==> src/rtl/l2_fwd_stall_tracker.sv <==
`default_nettype none
// ============================================================================
//  Module   : l2_fwd_stall_tracker
//  Purpose  : Holds a single forwarded request that the L2 could not service
//             because its line has an MSHR in a transient state. Tells the L2
//             input decoder when a fwd is held (fwd_stall) and when it may be
//             replayed (fwd_stall_ended), and presents the held address and
//             payload for the replay.
//  Config   : L2_FWD_STALL_WDOG_EN - when defined, a watchdog counts cycles
//             spent waiting on the MSHR and raises a sticky wdog_expired after
//             WDOG_LIMIT cycles. When undefined, wdog_expired is tied low.
//  Ports    :
//    clk                     in  clock
//    rst                     in  asynchronous reset, active-low
//    set_fwd_stall           in  capture the current fwd and start stalling
//    fwd_cap_addr            in  line address of the fwd being captured
//    fwd_cap_payload         in  payload of the fwd being captured
//    fwd_cap_mshr_i          in  MSHR entry the captured fwd waits on
//    mshr_clr_valid          in  an MSHR entry retired this cycle
//    mshr_clr_i              in  index of the retired MSHR entry
//    set_fwd_in_from_stalled in  decoder consumed the held fwd
//    fwd_stall               out a fwd is held (waiting or ready)
//    fwd_stall_ended         out the held fwd is ready to replay
//    stalled_addr            out held line address
//    stalled_payload         out held payload
//    proto_err               out sticky: illegal handshake observed
//    wdog_expired            out sticky: watchdog tripped
//  Revision : 1.0 - initial release
// ============================================================================
module l2_fwd_stall_tracker #(
  parameter int LINE_ADDR_W = 26,
  parameter int PAYLOAD_W   = 40,
  parameter int MSHR_IDX_W  = 2,
  parameter int WDOG_LIMIT  = 4096
) (
  input  logic                   clk,
  input  logic                   rst,
  input  logic                   set_fwd_stall,
  input  logic [LINE_ADDR_W-1:0] fwd_cap_addr,
  input  logic [PAYLOAD_W-1:0]   fwd_cap_payload,
  input  logic [MSHR_IDX_W-1:0]  fwd_cap_mshr_i,
  input  logic                   mshr_clr_valid,
  input  logic [MSHR_IDX_W-1:0]  mshr_clr_i,
  input  logic                   set_fwd_in_from_stalled,
  output logic                   fwd_stall,
  output logic                   fwd_stall_ended,
  output logic [LINE_ADDR_W-1:0] stalled_addr,
  output logic [PAYLOAD_W-1:0]   stalled_payload,
  output logic                   proto_err,
  output logic                   wdog_expired
);

  typedef enum logic [1:0] {
    ST_IDLE    = 2'd0,
    ST_STALLED = 2'd1,
    ST_ENDED   = 2'd2
  } state_e;

  state_e                 state_q, state_d;
  logic [LINE_ADDR_W-1:0] addr_q, addr_d;
  logic [PAYLOAD_W-1:0]   payload_q, payload_d;
  logic [MSHR_IDX_W-1:0]  mshr_q, mshr_d;
  logic                   proto_err_q, proto_err_d;

  // Elaboration-time sanity check on the watchdog limit.
  if (WDOG_LIMIT < 1) begin : g_bad_wdog_limit
    $error("l2_fwd_stall_tracker: WDOG_LIMIT must be >= 1");
  end

  // --------------------------------------------------------------------------
  // Next-state logic
  // --------------------------------------------------------------------------
  always_comb begin
    state_d     = state_q;
    addr_d      = addr_q;
    payload_d   = payload_q;
    mshr_d      = mshr_q;
    proto_err_d = proto_err_q;

    // Illegal handshakes only flag the error; they never disturb the held fwd.
    if (set_fwd_stall && (state_q != ST_IDLE)) begin
      proto_err_d = 1'b1;
    end
    if (set_fwd_in_from_stalled && (state_q != ST_ENDED)) begin
      proto_err_d = 1'b1;
    end

    unique case (state_q)
      ST_IDLE: begin
        if (set_fwd_stall) begin
          addr_d    = fwd_cap_addr;
          payload_d = fwd_cap_payload;
          mshr_d    = fwd_cap_mshr_i;
          // The awaited MSHR may retire in the very cycle the fwd is stalled;
          // compare against the incoming index since mshr_q is not yet loaded.
          if (mshr_clr_valid && (mshr_clr_i == fwd_cap_mshr_i)) begin
            state_d = ST_ENDED;
          end else begin
            state_d = ST_STALLED;
          end
        end
      end
      ST_STALLED: begin
        if (mshr_clr_valid && (mshr_clr_i == mshr_q)) begin
          state_d = ST_ENDED;
        end
      end
      ST_ENDED: begin
        // Held regs are intentionally left intact on replay.
        if (set_fwd_in_from_stalled) begin
          state_d = ST_IDLE;
        end
      end
      default: begin
        state_d = ST_IDLE;
      end
    endcase
  end

  always_ff @(posedge clk or negedge rst) begin
    if (!rst) begin
      state_q     <= ST_IDLE;
      addr_q      <= '0;
      payload_q   <= '0;
      mshr_q      <= '0;
      proto_err_q <= 1'b0;
    end else begin
      state_q     <= state_d;
      addr_q      <= addr_d;
      payload_q   <= payload_d;
      mshr_q      <= mshr_d;
      proto_err_q <= proto_err_d;
    end
  end

  // --------------------------------------------------------------------------
  // Watchdog
  // --------------------------------------------------------------------------
`ifdef L2_FWD_STALL_WDOG_EN
  localparam int                    WDOG_CNT_W = $clog2(WDOG_LIMIT + 1);
  localparam logic [WDOG_CNT_W-1:0] WDOG_MAX   = WDOG_CNT_W'(WDOG_LIMIT);

  logic [WDOG_CNT_W-1:0] wdog_cnt_q, wdog_cnt_d;
  logic [WDOG_CNT_W-1:0] wdog_cnt_inc;
  logic                  wdog_expired_q, wdog_expired_d;

  always_comb begin
    wdog_cnt_d     = '0;
    wdog_expired_d = wdog_expired_q;
    wdog_cnt_inc   = (wdog_cnt_q == WDOG_MAX) ? WDOG_MAX : (wdog_cnt_q + 1'b1);

    // wdog_cnt_inc is the number of STALLED cycles including this one, so
    // the flag rises at the end of the WDOG_LIMIT-th waiting cycle even if
    // that cycle is also the one leaving STALLED.
    if (state_q == ST_STALLED) begin
      if (wdog_cnt_inc == WDOG_MAX) begin
        wdog_expired_d = 1'b1;
      end
      if (state_d == ST_STALLED) begin
        wdog_cnt_d = wdog_cnt_inc;
      end
    end
  end

  always_ff @(posedge clk or negedge rst) begin
    if (!rst) begin
      wdog_cnt_q     <= '0;
      wdog_expired_q <= 1'b0;
    end else begin
      wdog_cnt_q     <= wdog_cnt_d;
      wdog_expired_q <= wdog_expired_d;
    end
  end

  assign wdog_expired = wdog_expired_q;
`else
  assign wdog_expired = 1'b0;
`endif

  // --------------------------------------------------------------------------
  // Outputs: decoded from state or straight from flops
  // --------------------------------------------------------------------------
  assign fwd_stall       = (state_q != ST_IDLE);
  assign fwd_stall_ended = (state_q == ST_ENDED);
  assign stalled_addr    = addr_q;
  assign stalled_payload = payload_q;
  assign proto_err       = proto_err_q;

endmodule
`default_nettype wire

==> config.mk <==
export PLATFORM = asap7
export DESIGN_NAME = l2_fwd_stall_tracker
export DESIGN_NICKNAME = d
export VERILOG_FILES = /design/src/rtl/l2_fwd_stall_tracker.sv
export SDC_FILE = /design/constraint.sdc
export NUM_CORES = 1
export LEC_CHECK = 0
export ABC_CLOCK_PERIOD_IN_PS = 155
export BUFFER_PORTS_ARGS = -buffer_cell BUFx2_ASAP7_75t_R
export CORE_ASPECT_RATIO = 0.7
export CORE_MARGIN = 0.5
export CORE_UTILIZATION = 40
export CORNER = BC
export DETAILED_ROUTE_END_ITERATION = 8
export GPL_TIMING_DRIVEN = 0
export PLACE_DENSITY = 0.71
export SYNTH_ARGS = -nofsm -noshare
export SYNTH_HDL_FRONTEND = slang
export SYNTH_SLANG_ARGS = --single-unit
==> constraint.sdc <==
# times in ps, capacitances in fF
create_clock -name clk -period 155 [get_ports clk]
set_clock_uncertainty 5 [all_clocks]
set_input_delay 15.5 -clock clk [delete_from_list [all_inputs] [get_ports clk]]
set_output_delay 15.5 -clock clk [all_outputs]
set_load 1 [all_outputs]
==> asap7_excerpts/config.mk <==
# Some lines of asap7/config.mk
# A value set with ?= is a default, which the design's own settings replace.
export DONT_USE_CELLS          = *x1p*_ASAP7* *xp*_ASAP7*
export DONT_USE_CELLS          += SDF* ICG*
export IO_PLACER_H             ?= M4
export IO_PLACER_V             ?= M5
export PLACE_DENSITY ?= 0.60
export MIN_ROUTING_LAYER       ?= M2
export MIN_CLK_ROUTING_LAYER   ?= M4
export MAX_ROUTING_LAYER       ?= M7
==> asap7_excerpts/tech.lef <==
# Some lines of asap7/lef/asap7_tech_1x_201209.lef
LAYER M2
  TYPE ROUTING ;
  DIRECTION HORIZONTAL ;
  WIDTH 0.018 ;
  PITCH 0.045 0.036 ;
END M2
LAYER M3
  TYPE ROUTING ;
  DIRECTION VERTICAL ;
  PITCH 0.036 ;
  WIDTH 0.018 ;
END M3
LAYER M4
  TYPE ROUTING ;
  DIRECTION HORIZONTAL ;
  PITCH 0.048 ;
  WIDTH 0.024 ;
END M4
LAYER M5
  TYPE ROUTING ;
  DIRECTION VERTICAL ;
  PITCH 0.048 ;
  WIDTH 0.024 ;
END M5
LAYER M6
  TYPE ROUTING ;
  DIRECTION HORIZONTAL ;
  PITCH 0.064 ;
  WIDTH 0.032 ;
END M6
LAYER M7
  TYPE ROUTING ;
  DIRECTION VERTICAL ;
  PITCH 0.064 ;
  WIDTH 0.032 ;
  TYPE ROUTING ;
  DIRECTION VERTICAL ;
END M7
# Some lines of asap7/lef/asap7sc7p5t_28_R_1x_220121a.lef
SITE asap7sc7p5t
  CLASS CORE ;
  SIZE 0.054 BY 0.270 ;
END asap7sc7p5t
==> asap7_excerpts/setRC.tcl <==
# Some lines of asap7/setRC.tcl
# kohm/um and fF/um, for estimates until the routed wires are extracted.
set_layer_rc -layer M2 -resistance 4.62311E-02 -capacitance 1.84542E-01
set_layer_rc -layer M3 -resistance 3.63251E-02 -capacitance 1.53955E-01
set_layer_rc -layer M4 -resistance 2.03083E-02 -capacitance 1.89434E-01
set_layer_rc -layer M5 -resistance 1.93005E-02 -capacitance 1.71593E-01
set_layer_rc -layer M6 -resistance 1.18619E-02 -capacitance 1.76146E-01
set_layer_rc -layer M7 -resistance 1.25311E-02 -capacitance 1.47030E-01
set_wire_rc -signal -resistance 3.23151E-02 -capacitance 1.73323E-01
set_wire_rc -clock -resistance 5.13971E-02 -capacitance 1.44549E-01
==> asap7_excerpts/cells.lib <==
/* An excerpt, not the whole library; the values are those that the flow read. It holds, for a
   selection of cell families, the type with the most instances after synthesis of run 1. Some cells
   of the worst setup path after layout of run 1 are included. Some of that path's arcs have their
   delay table, with only the index points near the path's slews and loads. Where several tables fit
   an arc's edges, the slowest sets its delay; tables that set no delay on this path are left out.
   Units and nominal conditions, the same in each file, are given once. Everything else is left out.
   */
/* asap7/lib/NLDM/asap7sc7p5t_AO_RVT_FF_nldm_211120.lib.gz */
library (asap7sc7p5t_AO_RVT_FF_nldm_211120) {
  delay_model : table_lookup;
  capacitive_load_unit (1,ff);
  leakage_power_unit : "1pW";
  time_unit : "1ps";
  voltage_unit : "1V";
  nom_temperature : 0;
  nom_voltage : 0.77;
  operating_conditions (PVT_0P77V_0C) {
    process : 1;
    temperature : 0;
    voltage : 0.77;
  }
  lu_table_template (delay_template_7x7_x1) {
    variable_1 : input_net_transition;
    variable_2 : total_output_net_capacitance;
  }
  cell (AO21x2_ASAP7_75t_R) {
    area : 0.10206;
    leakage_power () {
      value : 117.924;
    }
    pin (Y) {
      direction : output;
      function : "(A1 * A2) + (B)";
      max_capacitance : 92.16;
      timing () {
        related_pin : "B";
        timing_sense : positive_unate;
        timing_type : combinational;
        when : "(!A1 * A2)";
        cell_rise (delay_template_7x7_x1) {
          index_1 ("10, 20");
          index_2 ("1.44, 2.88");
          values ( \
            "13.3961, 15.6574", \
            "15.9764, 18.2653" \
          );
        }
      }
    }
    pin (A1) {
      direction : input;
      capacitance : 0.619635;
    }
    pin (A2) {
      direction : input;
      capacitance : 0.635558;
    }
    pin (B) {
      direction : input;
      capacitance : 0.635811;
    }
  }
}
/* asap7/lib/NLDM/asap7sc7p5t_INVBUF_RVT_FF_nldm_220122.lib.gz */
library (asap7sc7p5t_INVBUF_RVT_FF_nldm_211120) {
  lu_table_template (delay_template_7x7_x1) {
    variable_1 : input_net_transition;
    variable_2 : total_output_net_capacitance;
  }
  cell (BUFx12f_ASAP7_75t_R) {
    area : 0.26244;
    leakage_power () {
      value : 521.86;
    }
    pin (Y) {
      direction : output;
      function : "A";
      max_capacitance : 368.64;
      timing () {
        related_pin : "A";
        timing_sense : positive_unate;
        timing_type : combinational;
        cell_fall (delay_template_7x7_x1) {
          index_1 ("5, 10, 20, 40");
          index_2 ("11.52, 23.04");
          values ( \
            "13.9989, 16.9135", \
            "15.603, 18.5397", \
            "18.6264, 21.5805", \
            "23.0763, 26.1282" \
          );
        }
      }
    }
    pin (A) {
      direction : input;
      capacitance : 2.60175;
    }
  }
  cell (INVx1_ASAP7_75t_R) {
    area : 0.04374;
    leakage_power () {
      value : 32.6162;
    }
    pin (Y) {
      direction : output;
      function : "!A";
      max_capacitance : 46.08;
    }
    pin (A) {
      direction : input;
      capacitance : 0.683716;
    }
  }
}
/* asap7/lib/NLDM/asap7sc7p5t_SIMPLE_RVT_FF_nldm_211120.lib.gz */
library (asap7sc7p5t_SIMPLE_RVT_FF_nldm_250407) {
  lu_table_template (delay_template_7x7) {
    variable_1 : input_net_transition;
    variable_2 : total_output_net_capacitance;
  }
  cell (AND3x4_ASAP7_75t_R) {
    area : 0.20412;
    pin (Y) {
      direction : output;
      function : "(A * B * C)";
      max_capacitance : 184.32;
      timing () {
        related_pin : "C";
        timing_sense : positive_unate;
        timing_type : combinational;
        cell_fall (delay_template_7x7) {
          index_1 ("20, 40");
          index_2 ("5.76, 11.52, 23.04");
          values ( \
            "27.7414, 31.9049, 39.2189", \
            "34.1864, 38.3858, 45.687" \
          );
        }
      }
    }
    pin (A) {
      direction : input;
      capacitance : 1.08526;
    }
    pin (B) {
      direction : input;
      capacitance : 1.04071;
    }
    pin (C) {
      direction : input;
      capacitance : 1.07619;
    }
  }
  cell (NOR2x1_ASAP7_75t_R) {
    area : 0.08748;
    cell_leakage_power : 45.8729;
    leakage_power () {
      value : 45.8729;
    }
    pin (Y) {
      direction : output;
      function : "(!A * !B)";
      max_capacitance : 46.08;
      timing () {
        related_pin : "B";
        timing_sense : negative_unate;
        timing_type : combinational;
        cell_rise (delay_template_7x7) {
          index_1 ("10, 20");
          index_2 ("0.72, 1.44");
          values ( \
            "7.35075, 9.4301", \
            "9.11875, 11.9025" \
          );
        }
      }
    }
    pin (A) {
      direction : input;
      capacitance : 1.08944;
    }
    pin (B) {
      direction : input;
      capacitance : 1.10419;
    }
  }
}
/* asap7/lib/NLDM/asap7sc7p5t_SEQ_RVT_FF_nldm_220123.lib */
library (asap7sc7p5t_SEQ_RVT_FF_nldm_220123) {
  lu_table_template (delay_template_7x7) {
    variable_1 : input_net_transition;
    variable_2 : total_output_net_capacitance;
  }
  cell (DFFASRHQNx1_ASAP7_75t_R) {
    area : 0.37908;
    leakage_power () {
      value : 190.671;
    }
    pin (QN) {
      direction : output;
      function : "IQN";
      max_capacitance : 46.08;
      timing () {
        related_pin : "CLK";
        timing_sense : non_unate;
        timing_type : rising_edge;
        cell_fall (delay_template_7x7) {
          index_1 ("5, 10, 20, 40");
          index_2 ("2.88, 5.76");
          values ( \
            "46.7566, 56.3899", \
            "48.2945, 57.9249", \
            "51.0991, 60.73", \
            "55.2367, 64.8754" \
          );
        }
      }
    }
    pin (CLK) {
      direction : input;
      capacitance : 0.503152;
    }
    pin (D) {
      direction : input;
      capacitance : 0.623429;
    }
    pin (RESETN) {
      direction : input;
      capacitance : 0.802909;
    }
    pin (SETN) {
      direction : input;
      capacitance : 1.16446;
    }
    ff (IQN,IQNN) {
      clear : "!SETN";
      clocked_on : "CLK";
      next_state : "!D";
      preset : "!RESETN";
    }
  }
}
# --- After elaboration in Yosys (flattened, before gate mapping) ---
# Index checks and enable logic that the tools add are counted.
totals:
  out_inout_bits: 70
  wordCells: 29
  in_bits: 75
  ff_bits: 71
classes:
  n_eq_ne: 8
  n_reduce_logical: 9
  mux: 7
ops:
  columns: ["operator", "count"]
  rows:
  - ["two-way mux 2 bit", 4]
  - ["!= test 2 bit, second input constant", 4]
  - ["case mux 2 bit (3 select lines)", 1]
  - ["equality test 2 bit", 2]
  - ["logical AND 1 bit", 4]
  - ["nonzero test 2 bit", 2]
  - ["AND reduction 3 bit", 1]
  - ["equality test 2 x 1 -> 1 bit, second input constant", 1]
  - ["equality test 2 bit, second input constant", 1]
  - ["logical NOT 2 bit", 1]
  - ["two-way mux 1 bit", 2]
  - ["AND reduction 2 bit", 1]

# --- Longest topological paths before layout ---
# Gate-level depths: netlist of run 1.
logic_depth:
  depth_word: 5
  mapped_depth: 5
  mapped_depth_nobuf: 3

# --- Worst setup path after synthesis of run 1 ---
# OpenSTA, ideal clock, no wires.
synth_timing:
  path_type: "flip-flop to flip-flop"
  from: "register state_q[1]"
  to: "register addr_q[0] (netlist: stalled_addr[0])"
  period_less_slack_ps: 156.0
  arrival_ps: 136.4
  n_path_buf: 2
  setup_time_ps: 14.6
  stages_incl_launch_ff: 5
  path_slack_ps: -1.0
  t_required_ps: 135.4
  path_cell_list: "DFFASRHQNx1 AND3x4 BUFx4f BUFx4f AO21x2"
synth_between:
  elab_chain_cells: 2
synth_lines:
  columns: ["item", "line", "source"]
  rows:
  - ["start: declaration", "59", "state_e state_q, state_d;"]
  - ["start signal: assignment", "128", "state_q <= state_d;"]
  - ["logical NOT 2 bit", "88", "unique case (state_q)"]
  - ["AND reduction 2 bit (no source line)", null, null]
  - ["end signal: assignment", "129", "addr_q <= addr_d;"]
  - ["end: declaration", "60", "logic [LINE_ADDR_W-1:0] addr_q, addr_d;"]
# No other way between the ends.
# A chain may end at the register's enable or synchronous reset.

# --- Worst setup path after layout of run 1 ---
layout_timing:
  from: "register state_q[1]"
  to: "register payload_q[22] (netlist: stalled_payload[22])"
layout_between:
  elab_chain_cells: 2
layout_lines:
  columns: ["item", "line", "source"]
  rows:
  - ["logical NOT 2 bit", "88", null]
  - ["AND reduction 2 bit (no source line)", null, null]
  - ["end signal: assignment", "130", "payload_q <= payload_d;"]
  - ["end: declaration", "61", "logic [PAYLOAD_W-1:0] payload_q, payload_d;"]
# No other way between the ends.

# --- The excerpt's cells in the synthesized netlist of run 1 ---
synth_cell_usage:
  columns: ["lib_cell", "count", "area_um2"]
  rows:
  - ["DFFASRHQNx1", 71, 26.915]
  - ["INVx1", 70, 3.062]
  - ["NOR2x1", 68, 5.949]
  - ["AO21x2", 61, 6.226]
  - ["BUFx12f", 7, 1.837]
  - ["AND3x4", 1, 0.204]
  - ["other types (17)", 35, 3.645]
  - ["all cells", 313, 47.837]

# --- Cell delays on the worst setup path of the routed design of run 1 ---
# Extracted parasitics: loads include the wires, and delays are computed at the effective capacitance, not at the whole load.
layout_launch:
  path_type: "flip-flop to flip-flop"
  launch_clock_arrival_ps: 45.8
layout_arcs:
  columns: ["lib_cell", "arc", "edges", "wire_delay_in_ps", "input_transition_ps", "output_load_fF", "arc_delay_ps"]
  rows:
  - ["DFFASRHQNx1", "CLK to QN", "rise to fall", 0.0, 17.3, 2.99, 50.5]
  - ["AND3x4", "C to Y", "fall to fall", 0.3, 27.9, 8.00, 31.7]
  - ["BUFx12f", "A to Y", "fall to fall", 0.4, 15.9, 18.70, 18.4]
  - ["BUFx12f", "A to Y", "fall to fall", 0.7, 14.5, 13.58, 16.6]
  - ["NOR2x1", "B to Y", "fall to rise", 2.5, 13.5, 1.13, 9.3]
  - ["AO21x2", "B to Y", "rise to rise", 0.2, 12.2, 1.14, 13.4]
layout_path_end:
  arrival_ps: 190.1
  t_required_ps: 183.2
  path_slack_ps: -6.9

==> summary.md, run 1 <==
| Metric | Value |
|---|---|
| P per Cell Area | 49100 nW/um2 |
| M4 GRT Util | 4.09% |
| Largest area contributor in the synthesized netlist | DFFASRHQNx1 |
| Dpl cells | just under 600 |
| Cells after synthesis | between 300 and 400 |
| M2 Use GR | 21.3% |
| Top-level I/O count | around 150 |
| Ys flop type | DFFASRHQNx1 |
| HP Class | in2reg |
| Fraction of layout cells with a size suffix above 1 | between 60% and 70% |
| CP Capture Type | flip-flop |
| Top cells by area, synth | DFFASRHQNx1, AO21x2, NOR2x1 |
| Die X | around 14 um |
| CP most frequent cell | BUFx12f |
| Req. time, crit path | around 180 ps |
| GRT Resource Usage Total | 9.46% |
| Most frequent cells after synthesis | DFFASRHQNx1, INVx1, NOR2x1 |
| Max H-tree Level | 3 |
| Tmin final | between 150 and 200 ps |
| Max frequency | approximately 6000 MHz |
| Core Footprint | 116 um2 |
| Setup WS pre-CTS | -9.32 ps |
| Startpoint Class | flip-flop |
| Slew Limit Headroom | 21.4% |
| Number of vias per cell | between 5 and 6 |
| GRT overflow | 0 |
| Rows | 33 |
| Clk sinks | 71 |
| Largest stage delay, worst path | 51 ps |
| Layout Nets | 810 |
| Leak | around 40 nW |
| TritonCTS clock tree | done |
| Area Growth Syn to Fin | 70.9% |
| Final hold violations | 0 |
| Die ar. | roughly 140 um2 |
| Final worst-path cycle share | 104% |
| Final cell count without fillers | between 800 and 900 |
| Violated checks | negative setup slack |
| Area of the multi-input gates | between 15 and 20 um2 |
| Max-slew violations | 0 |
| FF+latch area | 26.9 um2 |
| Syn_area_per_cell | between 0.15 and 0.2 um2 |
| Comb power frac | between 50% and 60% |
| Fillers | between 500 and 600 |
| Post-DP HPWL | just under 700 um |
| Post-synthesis instance area | ~48 um2 |
| Outcome | finished with violations |
| Max Fanout on Critical Path | 10 |
| Count leader, synth | DFFASRHQNx1 |
| Num CTS Buffers | 9 |
| Maxcap violations | 0 |
| Critical path buffers and inverters | 2 |
| Psw | 1.38 mW |
| Tightest Pin Transition | ~250 ps |
| TritonRoute pass-1 iters | 4 |
| M3 global-route usage | between 10% and 20% |
| Global-route wire length before repair | between 1.5 and 2 mm |
| Critical path arrival | ~190 ps |
| Final setup vio count | 56 |
| Clk pwr share | between 10 and 15% |
| Switching Fraction | about a third |
| Sequential share of the synthesized area | a little under three fifths |
| Critical path class | reg2reg |
| Post-detailed-route count of antenna-violating nets | 0 |
| DR WL/cell | 1.48 um |
| Starting DRT DRC Count | 57 |
| Synthesis-stage register bit count | 71 |
| Input/output buffers | 143 |
| Most used routing layer in global routing | M2 |
| DRC viols | 0 |
| Synth unique cells | 23 |
| Async S/R FF share, synth | between 90% and 100% |
| Gpl congestion | 0.549 |
| Final WL | about 1.2 mm |
| Root Buffer | BUFx4 |
| Register share of total power | a little over a third |
| Worst-path clk slew | around 19 ps |
| Worst-case vdd ir drop | 10300 uV |
| CP cell instances | AND3x4, BUFx12f, BUFx12f, NOR2x1, AO21x2 |
| Slowest CP cell | DFFASRHQNx1 |
| RSZ-0062 raised after global routing | yes |
| Min Hold Slack | approximately 1.2 ps |
| Largest net degree at the start of global routing | 72 |
| Synth top area share | 56.3% |
| Ys Warns | 1 |
| Diodes inserted | 0 |
| Vias in the first global route | ~4100 |
| DR vias | 4393 |
| Chip height | approximately 10 um |
| Setup ws final | -6.88 ps |
| Critical path's top delay family | flip-flops |
| Starting Density | 41.3% |
| Pint | 2.64 mW |
| Clock buffer depth | 2 |
| Worst skew pair latency | 46 ps |
worst paths after layout:
kind                                  startpoint             endpoint  slack (ps)  depth (start not counted)
min in group asynchronous                    rst  stalled_payload[32]           5                          1
max in group asynchronous                    rst     stalled_addr[23]          85                          1
worst max-delay path                  state_q[1]  stalled_payload[22]          -7                          5
worst min-delay path             fwd_cap_addr[2]      stalled_addr[2]           1                          4
worst max register to register        state_q[1]  stalled_payload[22]          -7                          5
worst min register to register  stalled_addr[13]     stalled_addr[13]          47                          2
per-layer routing:
layer  vias up  routed length (um)
M1        1711                   -
M7           -                   0
M3         319                 598
M5           0                  44
M2        2281                 409
M6           0                   0
M4          82                 138
cells in the final DEF (no fill, tap or decap):
cell and count:
AO32x1 1, BUFx12f 13, TIEHIx1 71, INVx4 1, TIELOx1 1, AND5x1 1
NOR2x2 17, AND2x4 1, BUFx2 330, AND3x1 2, NOR2x1 51, NAND3x1 2
BUFx8 2, XOR2x2 2, INVx1 70, OR3x1 2, BUFx6f 2, NAND2x2 1
AO21x1 9, AND4x1 1, AO21x2 61, BUFx3 7, BUFx4 9, DFFASRHQNx1 71
XNOR2x2 2, INVx3 4, AND3x4 1, BUFx4f 5
tightest hold or removal path, cell delays in order:
cell and delay (ps):
BUFx2 10, BUFx2 12, BUFx2 12, AO21x2 17
cell type report:
class	count	share of cell area, %
timing repair buffer	341	31.6
sequential	71	32.9
clock buffer	11	1.55
clock inverter	5	0.464
multi-input combinational	154	19.7
tap	66	2.35
inverter	70	3.75
tie	72	3.85
buffer	16	3.83
power by group through the flow:
stage | sequential (mW) | clock [mW] | combinational, mW
finish | 1.46 | 0.463 | 2.09
global route | 1.49 | 0.488 | 2.18
CTS | 1.43 | 0.474 | 1.89
detailed placement | 1.46 | 0 | 1.75
global placement | 1.45 | 0 | 1.73
floorplan | 1.43 | 0 | 1.24
per-stage QoR:
stage               total power [mW]  setup TNS (ps)  utilization (%)  instance area (um2)
finish                          4.01            -173             70.5                 81.8
global route                    4.16            -418             70.5                 81.8
CTS                             3.79           -8.77             64.5                 74.8
detailed placement              3.20            -475             54.6                 63.3
global placement                3.18            -429             54.6                 63.3
floorplan                       2.66               0                -                 50.9
state kept, by name (all words and copies together) (netlist names):
signal	cells
stalled_payload	40
proto_err	1
mshr_q	2
state_q	2
stalled_addr	26
cell families after synthesis:
logic type / count (synthesis) / synth area share (%)
other cells: 2 / 0.183
buf+inv: 86 / 12.2
flops: 71 / 56.3
compound gates: 71 / 14.9
simple gates: 79 / 15.1
xor+xnor: 4 / 1.34
what timing repair did:
| action | CTS | global route |
|---|---|---|
| setup endpoints to repair | 71 | 62 |
| hold buffers | 124 | 64 |
| cloned | 1 | 4 |
| resized for setup | 8 | 32 |
| setup buffers | 5 | 0 |
| endpoints found under the hold margin | 71 | 53 |
| pin swaps | 2 | 0 |
Power figures use the tool's default switching activity.
==> run 2, diff against run 1 <==
--- a/config.mk
+++ b/config.mk
@@ -11,6 +11,7 @@
 export CORE_MARGIN = 0.5
 export CORE_UTILIZATION = 40
 export CORNER = BC
+export CTS_BUF_LIST = BUFx8_ASAP7_75t_R
 export DETAILED_ROUTE_END_ITERATION = 8
 export GPL_TIMING_DRIVEN = 0
 export PLACE_DENSITY = 0.71
==> summary.md, run 2 (synthesis results as in run 1) <==
| Metric | Value |
|---|---|
| Fraction of layout cells with a size suffix above 1 | 56.6% (-5.2 points) |
| Input/output buffers | 143 (unchanged) |
| Tmin final | 155 ps (-6.94 ps) |
| Pwr Total | 3.94 mW (-1.8%) |
| Chip height | 10.1 um (unchanged) |
| Vias in the first global route | 4114 (-0.24%) |
| Min Hold Slack | 2.29 ps (+1.14 ps) |
| Final setup vio count | 0 (-100%) |
| Setup ws final | 0.0594 ps (+6.94 ps) |
| Num CTS Buffers | 9 (unchanged) |
| Leak | 36.9 nW (-9.3%) |
| P per Cell Area | 51500 nW/um2 (+4.8%) |
| Global-route wire length before repair | 1.74 mm (-0.57%) |
| Largest register FFs | 40 (unchanged) |
| Post-DP HPWL | 686 um (unchanged) |
| Reg2reg path depth | 5 (unchanged) |
| Wl on M2 | 391 um (-4.4%) |
| Die X | 14.1 um (unchanged) |
| DR WL/cell | 1.41 um (-4.7%) |
| Max Fanout on Critical Path | 10 (unchanged) |
| Final worst-path cycle share | 100% (-4.5 points) |
| Hold_sp | set_fwd_stall |
| Most common cell after layout, fill and taps aside | BUFx2 |
| Dpl cells | 592 (unchanged) |
| Slew Limit Headroom | 20.1% (-1.4 points) |
| Fillers | 604 (+3.8%) |
| HP Class | in2reg |
| Layout Nets | 755 (-6.8%) |
| Diodes inserted | 0 (unchanged) |
| TritonCTS clock tree | done |
| Setup WS pre-CTS | -9.32 ps (unchanged) |
| GRT overflow | 0 (unchanged) |
| Worst-case vdd ir drop | 12000 uV (+16%) |
| Tightest Pin Transition | 256 ps (+4.36 ps) |
| Max frequency | 6450 MHz (+4.5%) |
| Rows | 33 (unchanged) |
| RSZ-0062 raised after global routing | yes |
| Final cell count without fillers | 751 (-6.8%) |
| Number of vias per cell | 5.42 (-0.52%) |
| Worst skew pair latency | 39 ps (-7 ps) |
| Req. time, crit path | 177 ps (-7 ps) |
| RR Endpoint | stalled_addr[22] |
| Starting Density | 41.3% (unchanged) |
| Outcome | finished clean |
| Top-level I/O count | 145 (unchanged) |
| Clk pwr share | 15.1% (+3.6 points) |
| Switching Fraction | 32.9% (-1.3 points) |
| Post-detailed-route count of antenna-violating nets | 0 (unchanged) |
| CP Capture Type | flip-flop |
| DRC viols | 0 (unchanged) |
| Register share of total power | 36.5% (about the same) |
| Root Buffer | BUFx8 |
| M3 routed WL | 498 um (-17%) |
| GRT Resource Usage Total | 9.39% (-0.070 points) |
| R2R setup slack | 0.06 ps (+7 ps) |
| Gpl congestion | 0.549 (unchanged) |
| Final hold violations | 0 (unchanged) |
| Worst r2r src | state_q[1] |
| Critical path arrival | 176 ps (-14 ps) |
| End of the worst hold path | proto_err |
| Layout Utilization | 66.1% (-4.4 points) |
| M4 WL post-DR | 121 um (-12%) |
| Psw | 1.30 mW (-5.6%) |
| Startpoint Class | flip-flop |
| Die ar. | 143 um2 (unchanged) |
| Critical path class | reg2reg |
| Clock buffer depth | 2 (unchanged) |
| Worst-path clk slew | 12 ps (-7 ps) |
| Largest net degree at the start of global routing | 72 (unchanged) |
| Commonest cells after routing, fill and taps aside | BUFx2, DFFASRHQNx1, TIEHIx1 |
| Area Growth Syn to Fin | 60.1% |
| Hold Path Cell Cnt | 3 (-1) |
| Pint | 2.64 mW (+0.17%) |
| TritonRoute pass-1 iters | 4 (unchanged) |
| DR vias | 4072 (-7.3%) |
| Starting DRT DRC Count | 106 (+86%) |
| Comb power frac | 48.4% (-3.6 points) |
| Uppermost layer routed | M5 |
| Core Footprint | 116 um2 (unchanged) |
| Final WL | 1.06 mm (-11%) |
| Maxcap violations | 0 (unchanged) |
| Max H-tree Level | 3 (unchanged) |
| Max-slew violations | 0 (unchanged) |
| Clk sinks | 71 (unchanged) |
run 2: layout make-up:
cell class                 instances  area, um2  area share [%]
multi-input combinational        154       15.2            19.9
timing repair buffer             286       21.0            27.4
tie                               72       3.15            4.11
buffer                            16       3.02            3.94
inverter                          70       3.06            4.00
tap                               66       1.92            2.51
clock inverter                     5      0.379           0.495
clock buffer                      11       1.92            2.51
sequential                        71       26.9            35.1
run 2: repair_timing:
action                                  in CTS  in global routing
gates resized for setup                      1                 10
setup buffers                                5                  0
pin swaps                                    1                  3
hold endpoints to repair                    70                  8
hold buffers                               124                 14
endpoints found under the setup margin      71                 62
run 2: worst max-delay path by stage:
stage,startpoint,endpoint,slack (ps),cells after the start
2_1_floorplan,state_q[1],mshr_q[0],0.1,4
3_3_place_gp,state_q[1],stalled_payload[39],-8,4
3_5_place_dp,state_q[1],stalled_addr[18],-9,4
4_1_cts,state_q[1],stalled_addr[5],0.9,5
5_1_grt,state_q[1],stalled_addr[22],-3,5
6_report,state_q[1],stalled_addr[22],0.06,5
run 2: worst max-delay path, stage by stage (launching register included):
cell         delay [ps]
DFFASRHQNx1          49
AND3x4               25
BUFx12f              18
BUFx12f              18
NOR2x1                9
AO21x2               13
run 2: stage by stage:
stage / cell area, um2 / setup TNS [ps]
2_1_floorplan: 50.9 / 0
3_3_place_gp: 63.3 / -429
3_5_place_dp: 63.3 / -475
4_1_cts: 75.1 / 0
5_1_grt: 76.6 / -32.6
6_report: 76.6 / 0
run 2: routing by layer:
layer | global-route usage (%) | vias to the layer above
M6 | 0 | 0
M5 | 2.88 | 0
M4 | 4.12 | 75
M2 | 21.2 | 2115
M7 | 0 | -
M1 | - | 1601
M3 | 18.1 | 281
run 2: power groups by stage:
stage	registers, mW	clock network [mW]	logic, mW
final	1.44	0.597	1.91
after global placement	1.45	0	1.73
after global routing	1.46	0.625	1.99
after detailed placement	1.46	0	1.75
after CTS	1.43	0.608	1.86
after floorplan	1.43	0	1.24
==> run 3, diff against run 2 <==
--- a/config.mk
+++ b/config.mk
@@ -7,14 +7,16 @@
 export LEC_CHECK = 0
 export ABC_CLOCK_PERIOD_IN_PS = 155
 export BUFFER_PORTS_ARGS = -buffer_cell BUFx2_ASAP7_75t_R
+export CAP_MARGIN = 10
 export CORE_ASPECT_RATIO = 0.7
 export CORE_MARGIN = 0.5
-export CORE_UTILIZATION = 40
+export CORE_UTILIZATION = 42
 export CORNER = BC
 export CTS_BUF_LIST = BUFx8_ASAP7_75t_R
 export DETAILED_ROUTE_END_ITERATION = 8
 export GPL_TIMING_DRIVEN = 0
-export PLACE_DENSITY = 0.71
+export PLACE_DENSITY = 0.74
+export SETUP_SLACK_MARGIN = 15.0
 export SYNTH_ARGS = -nofsm -noshare
 export SYNTH_HDL_FRONTEND = slang
 export SYNTH_SLANG_ARGS = --single-unit
==> summary.md, run 3 (synthesis results as in run 1) <==
| Metric | Value |
|---|---|
| Clock buffer depth | 2 (unchanged) |
| Commonest cells after routing, fill and taps aside | BUFx2, INVx1, DFFASRHQNx1, TIEHIx1, AO21x2 |
| CP Capture Type | flip-flop |
| CP Depth | 5 (unchanged) |
| Starting DRT DRC Count | 56 (-47%) |
| GRT overflow | 0 (unchanged) |
| Number of vias per cell | 5.57 (+2.7%) |
| Global-route wire length before repair | 1.79 mm (+2.9%) |
| Final WL | 1.14 mm (+8.2%) |
| Fraction of layout cells with a size suffix above 1 | 58.2% (+1.5 points) |
| Top-level I/O count | 145 (unchanged) |
| Die ar. | 137 um2 (-4.4%) |
| Max frequency | 6060 MHz (-6.1%) |
| GRT Resource Usage Total | 10.1% (+0.69 points) |
| CP most frequent cell | BUFx6f |
| Reg2reg path depth | 5 (unchanged) |
| Min Hold Slack | 3.12 ps (+0.831 ps) |
| Hold Path Cell Cnt | 3 (unchanged) |
| Num CTS Buffers | 9 (unchanged) |
| Max H-tree Level | 3 (unchanged) |
| Root Buffer | BUFx8 |
| Vias in the first global route | 4143 (+0.70%) |
| Setup ws final | -10.1 ps (-10.1 ps) |
| Final cell count without fillers | 760 (+1.2%) |
| Outcome | finished with violations |
| Clk sinks | 71 (unchanged) |
| Violated checks | negative setup slack |
| P per Cell Area | 51900 nW/um2 (+0.78%) |
| Post-DP HPWL | 678 um (-1.2%) |
| HP Class | in2reg |
| Rows | 32 (-3.0%) |
| Diodes inserted | 0 (unchanged) |
| Max-slew violations | 0 (unchanged) |
| Chip height | 9.93 um (-2.2%) |
| CP cell instances | AND3x4, BUFx6f, BUFx12f, BUFx6f, AO21x2 |
| Maxcap violations | 0 (unchanged) |
| Area Growth Syn to Fin | 65.7% |
| Slowest CP cell | DFFASRHQNx1 |
| Critical path buffers and inverters | 3 (+1) |
| Leak | 39.7 nW (+7.5%) |
| Layout Nets | 766 (+1.5%) |
| Die X | 13.8 um (-2.2%) |
| Max Fanout on Critical Path | 7 (-3) |
| DR WL/cell | 1.50 um (+7.0%) |
| Tightest Pin Transition | 250 ps (-6.03 ps) |
| Tmin final | 165 ps (+10.1 ps) |
| Final worst-path cycle share | 106% (+6.5 points) |
| Critical path arrival | 186 ps (+10 ps) |
| Most common cell after layout, fill and taps aside | BUFx2 |
| Critical path class | reg2reg |
| Pwr Total | 4.11 mW (+4.3%) |
| Largest net degree at the start of global routing | 72 (unchanged) |
| Worst skew pair latency | 40 ps (about the same) |
| DR vias | 4234 (+4.0%) |
| M4 WL post-DR | 134 um (+11%) |
| TritonRoute pass-1 iters | 3 (-1) |
| Worst-case vdd ir drop | 11200 uV (-6.2%) |
| M3 routed WL | 534 um (+7.2%) |
| Startpoint Class | flip-flop |
| Final setup vio count | 70 (+70) |
| Core Footprint | 110 um2 (-5.4%) |
| RSZ-0062 raised after global routing | yes |
| TritonCTS clock tree | done |
| Largest register FFs | 40 (unchanged) |
| Final hold violations | 0 (unchanged) |
| Input/output buffers | 143 (unchanged) |
| Req. time, crit path | 176 ps (about the same) |
| Wl on M2 | 422 um (+7.9%) |
| Critical path's top delay family | flip-flops |
| DRC viols | 0 (unchanged) |
| Slew Limit Headroom | 22.0% (+1.9 points) |
| Setup_tns | -524 ps (-524 ps) |
| Worst-path clk slew | 11 ps (about the same) |
| Largest stage delay, worst path | 53 ps (+4 ps) |
| Starting Density | 43.6% (+2.4 points) |
| Post-detailed-route count of antenna-violating nets | 0 (unchanged) |
| Gpl congestion | 0.572 (+4.2%) |
| Uppermost layer routed | M5 |
| Dpl cells | 590 (-0.34%) |
==> run 3: changes by cell type in the layout (fill, tap and decap cells not counted), sizes merged <==
cell	before	now
BUF	313	322
INV	75	77
==> run 3: cell type report <==
class / count / area [um2]
clock inverter: 7 / 0.394
timing repair buffer: 297 / 23.1
tie: 72 / 3.15
clock buffer: 9 / 1.57
sequential: 71 / 26.9
buffer: 16 / 3.60
multi-input combinational: 154 / 15.6
inverter: 70 / 3.08
fill: 516 / 30.4
tap: 64 / 1.87
==> run 3: final timing paths <==
| path | slack, ps | endpoint | from |
|---|---|---|---|
| worst max register to register | -10 | stalled_payload[27] | state_q[1] |
| worst max-delay path | -10 | stalled_payload[27] | state_q[1] |
| worst min-delay path | 3 | proto_err | set_fwd_stall |
| min in group asynchronous | 15 | stalled_payload[30] | rst |
| worst min register to register | 42 | proto_err | proto_err |
| max in group asynchronous | 73 | stalled_payload[3] | rst |
==> run 3: stage by stage <==
stage / cell area [um2] / setup slack (ps) / utilization, %
4_1_cts: 75.9 / -5.18 / 69.2
2_1_floorplan: 51.5 / 0.118 / -
3_5_place_dp: 63.8 / -10.2 / 58.2
6_report: 79.3 / -10.1 / 72.3
5_1_grt: 79.3 / -12.0 / 72.3
3_3_place_gp: 63.8 / -8.14 / 58.2
==> run 3: layer usage <==
metal	up-vias	track usage [%]
M1	1623	-
M2	2197	21.8
M3	335	19.7
M4	79	4.43
M5	0	3.76
M6	0	0
M7	-	0
==> run 3: where the power goes <==
| group | internal (mW) | switching, mW | total, mW |
|---|---|---|---|
| logic | 1.29 | 0.830 | 2.12 |
| registers | 1.18 | 0.284 | 1.46 |
| clock network | 0.277 | 0.249 | 0.525 |
| total | 2.75 | 1.36 | 4.11 |
==> run 3: what timing repair did <==
item                                    CTS  global route
setup buffers                             4             2
hold buffers                            124            14
endpoints found under the hold margin    70             8
endpoints found under the setup margin   71            72
pin swaps                                 2            18
gates cloned                              2             8
gates resized for setup                  17            26
==> run 3: tightest hold or removal path, stage by stage <==
cell    delay, ps
BUFx2          13
AO21x1         16
AO21x1         14
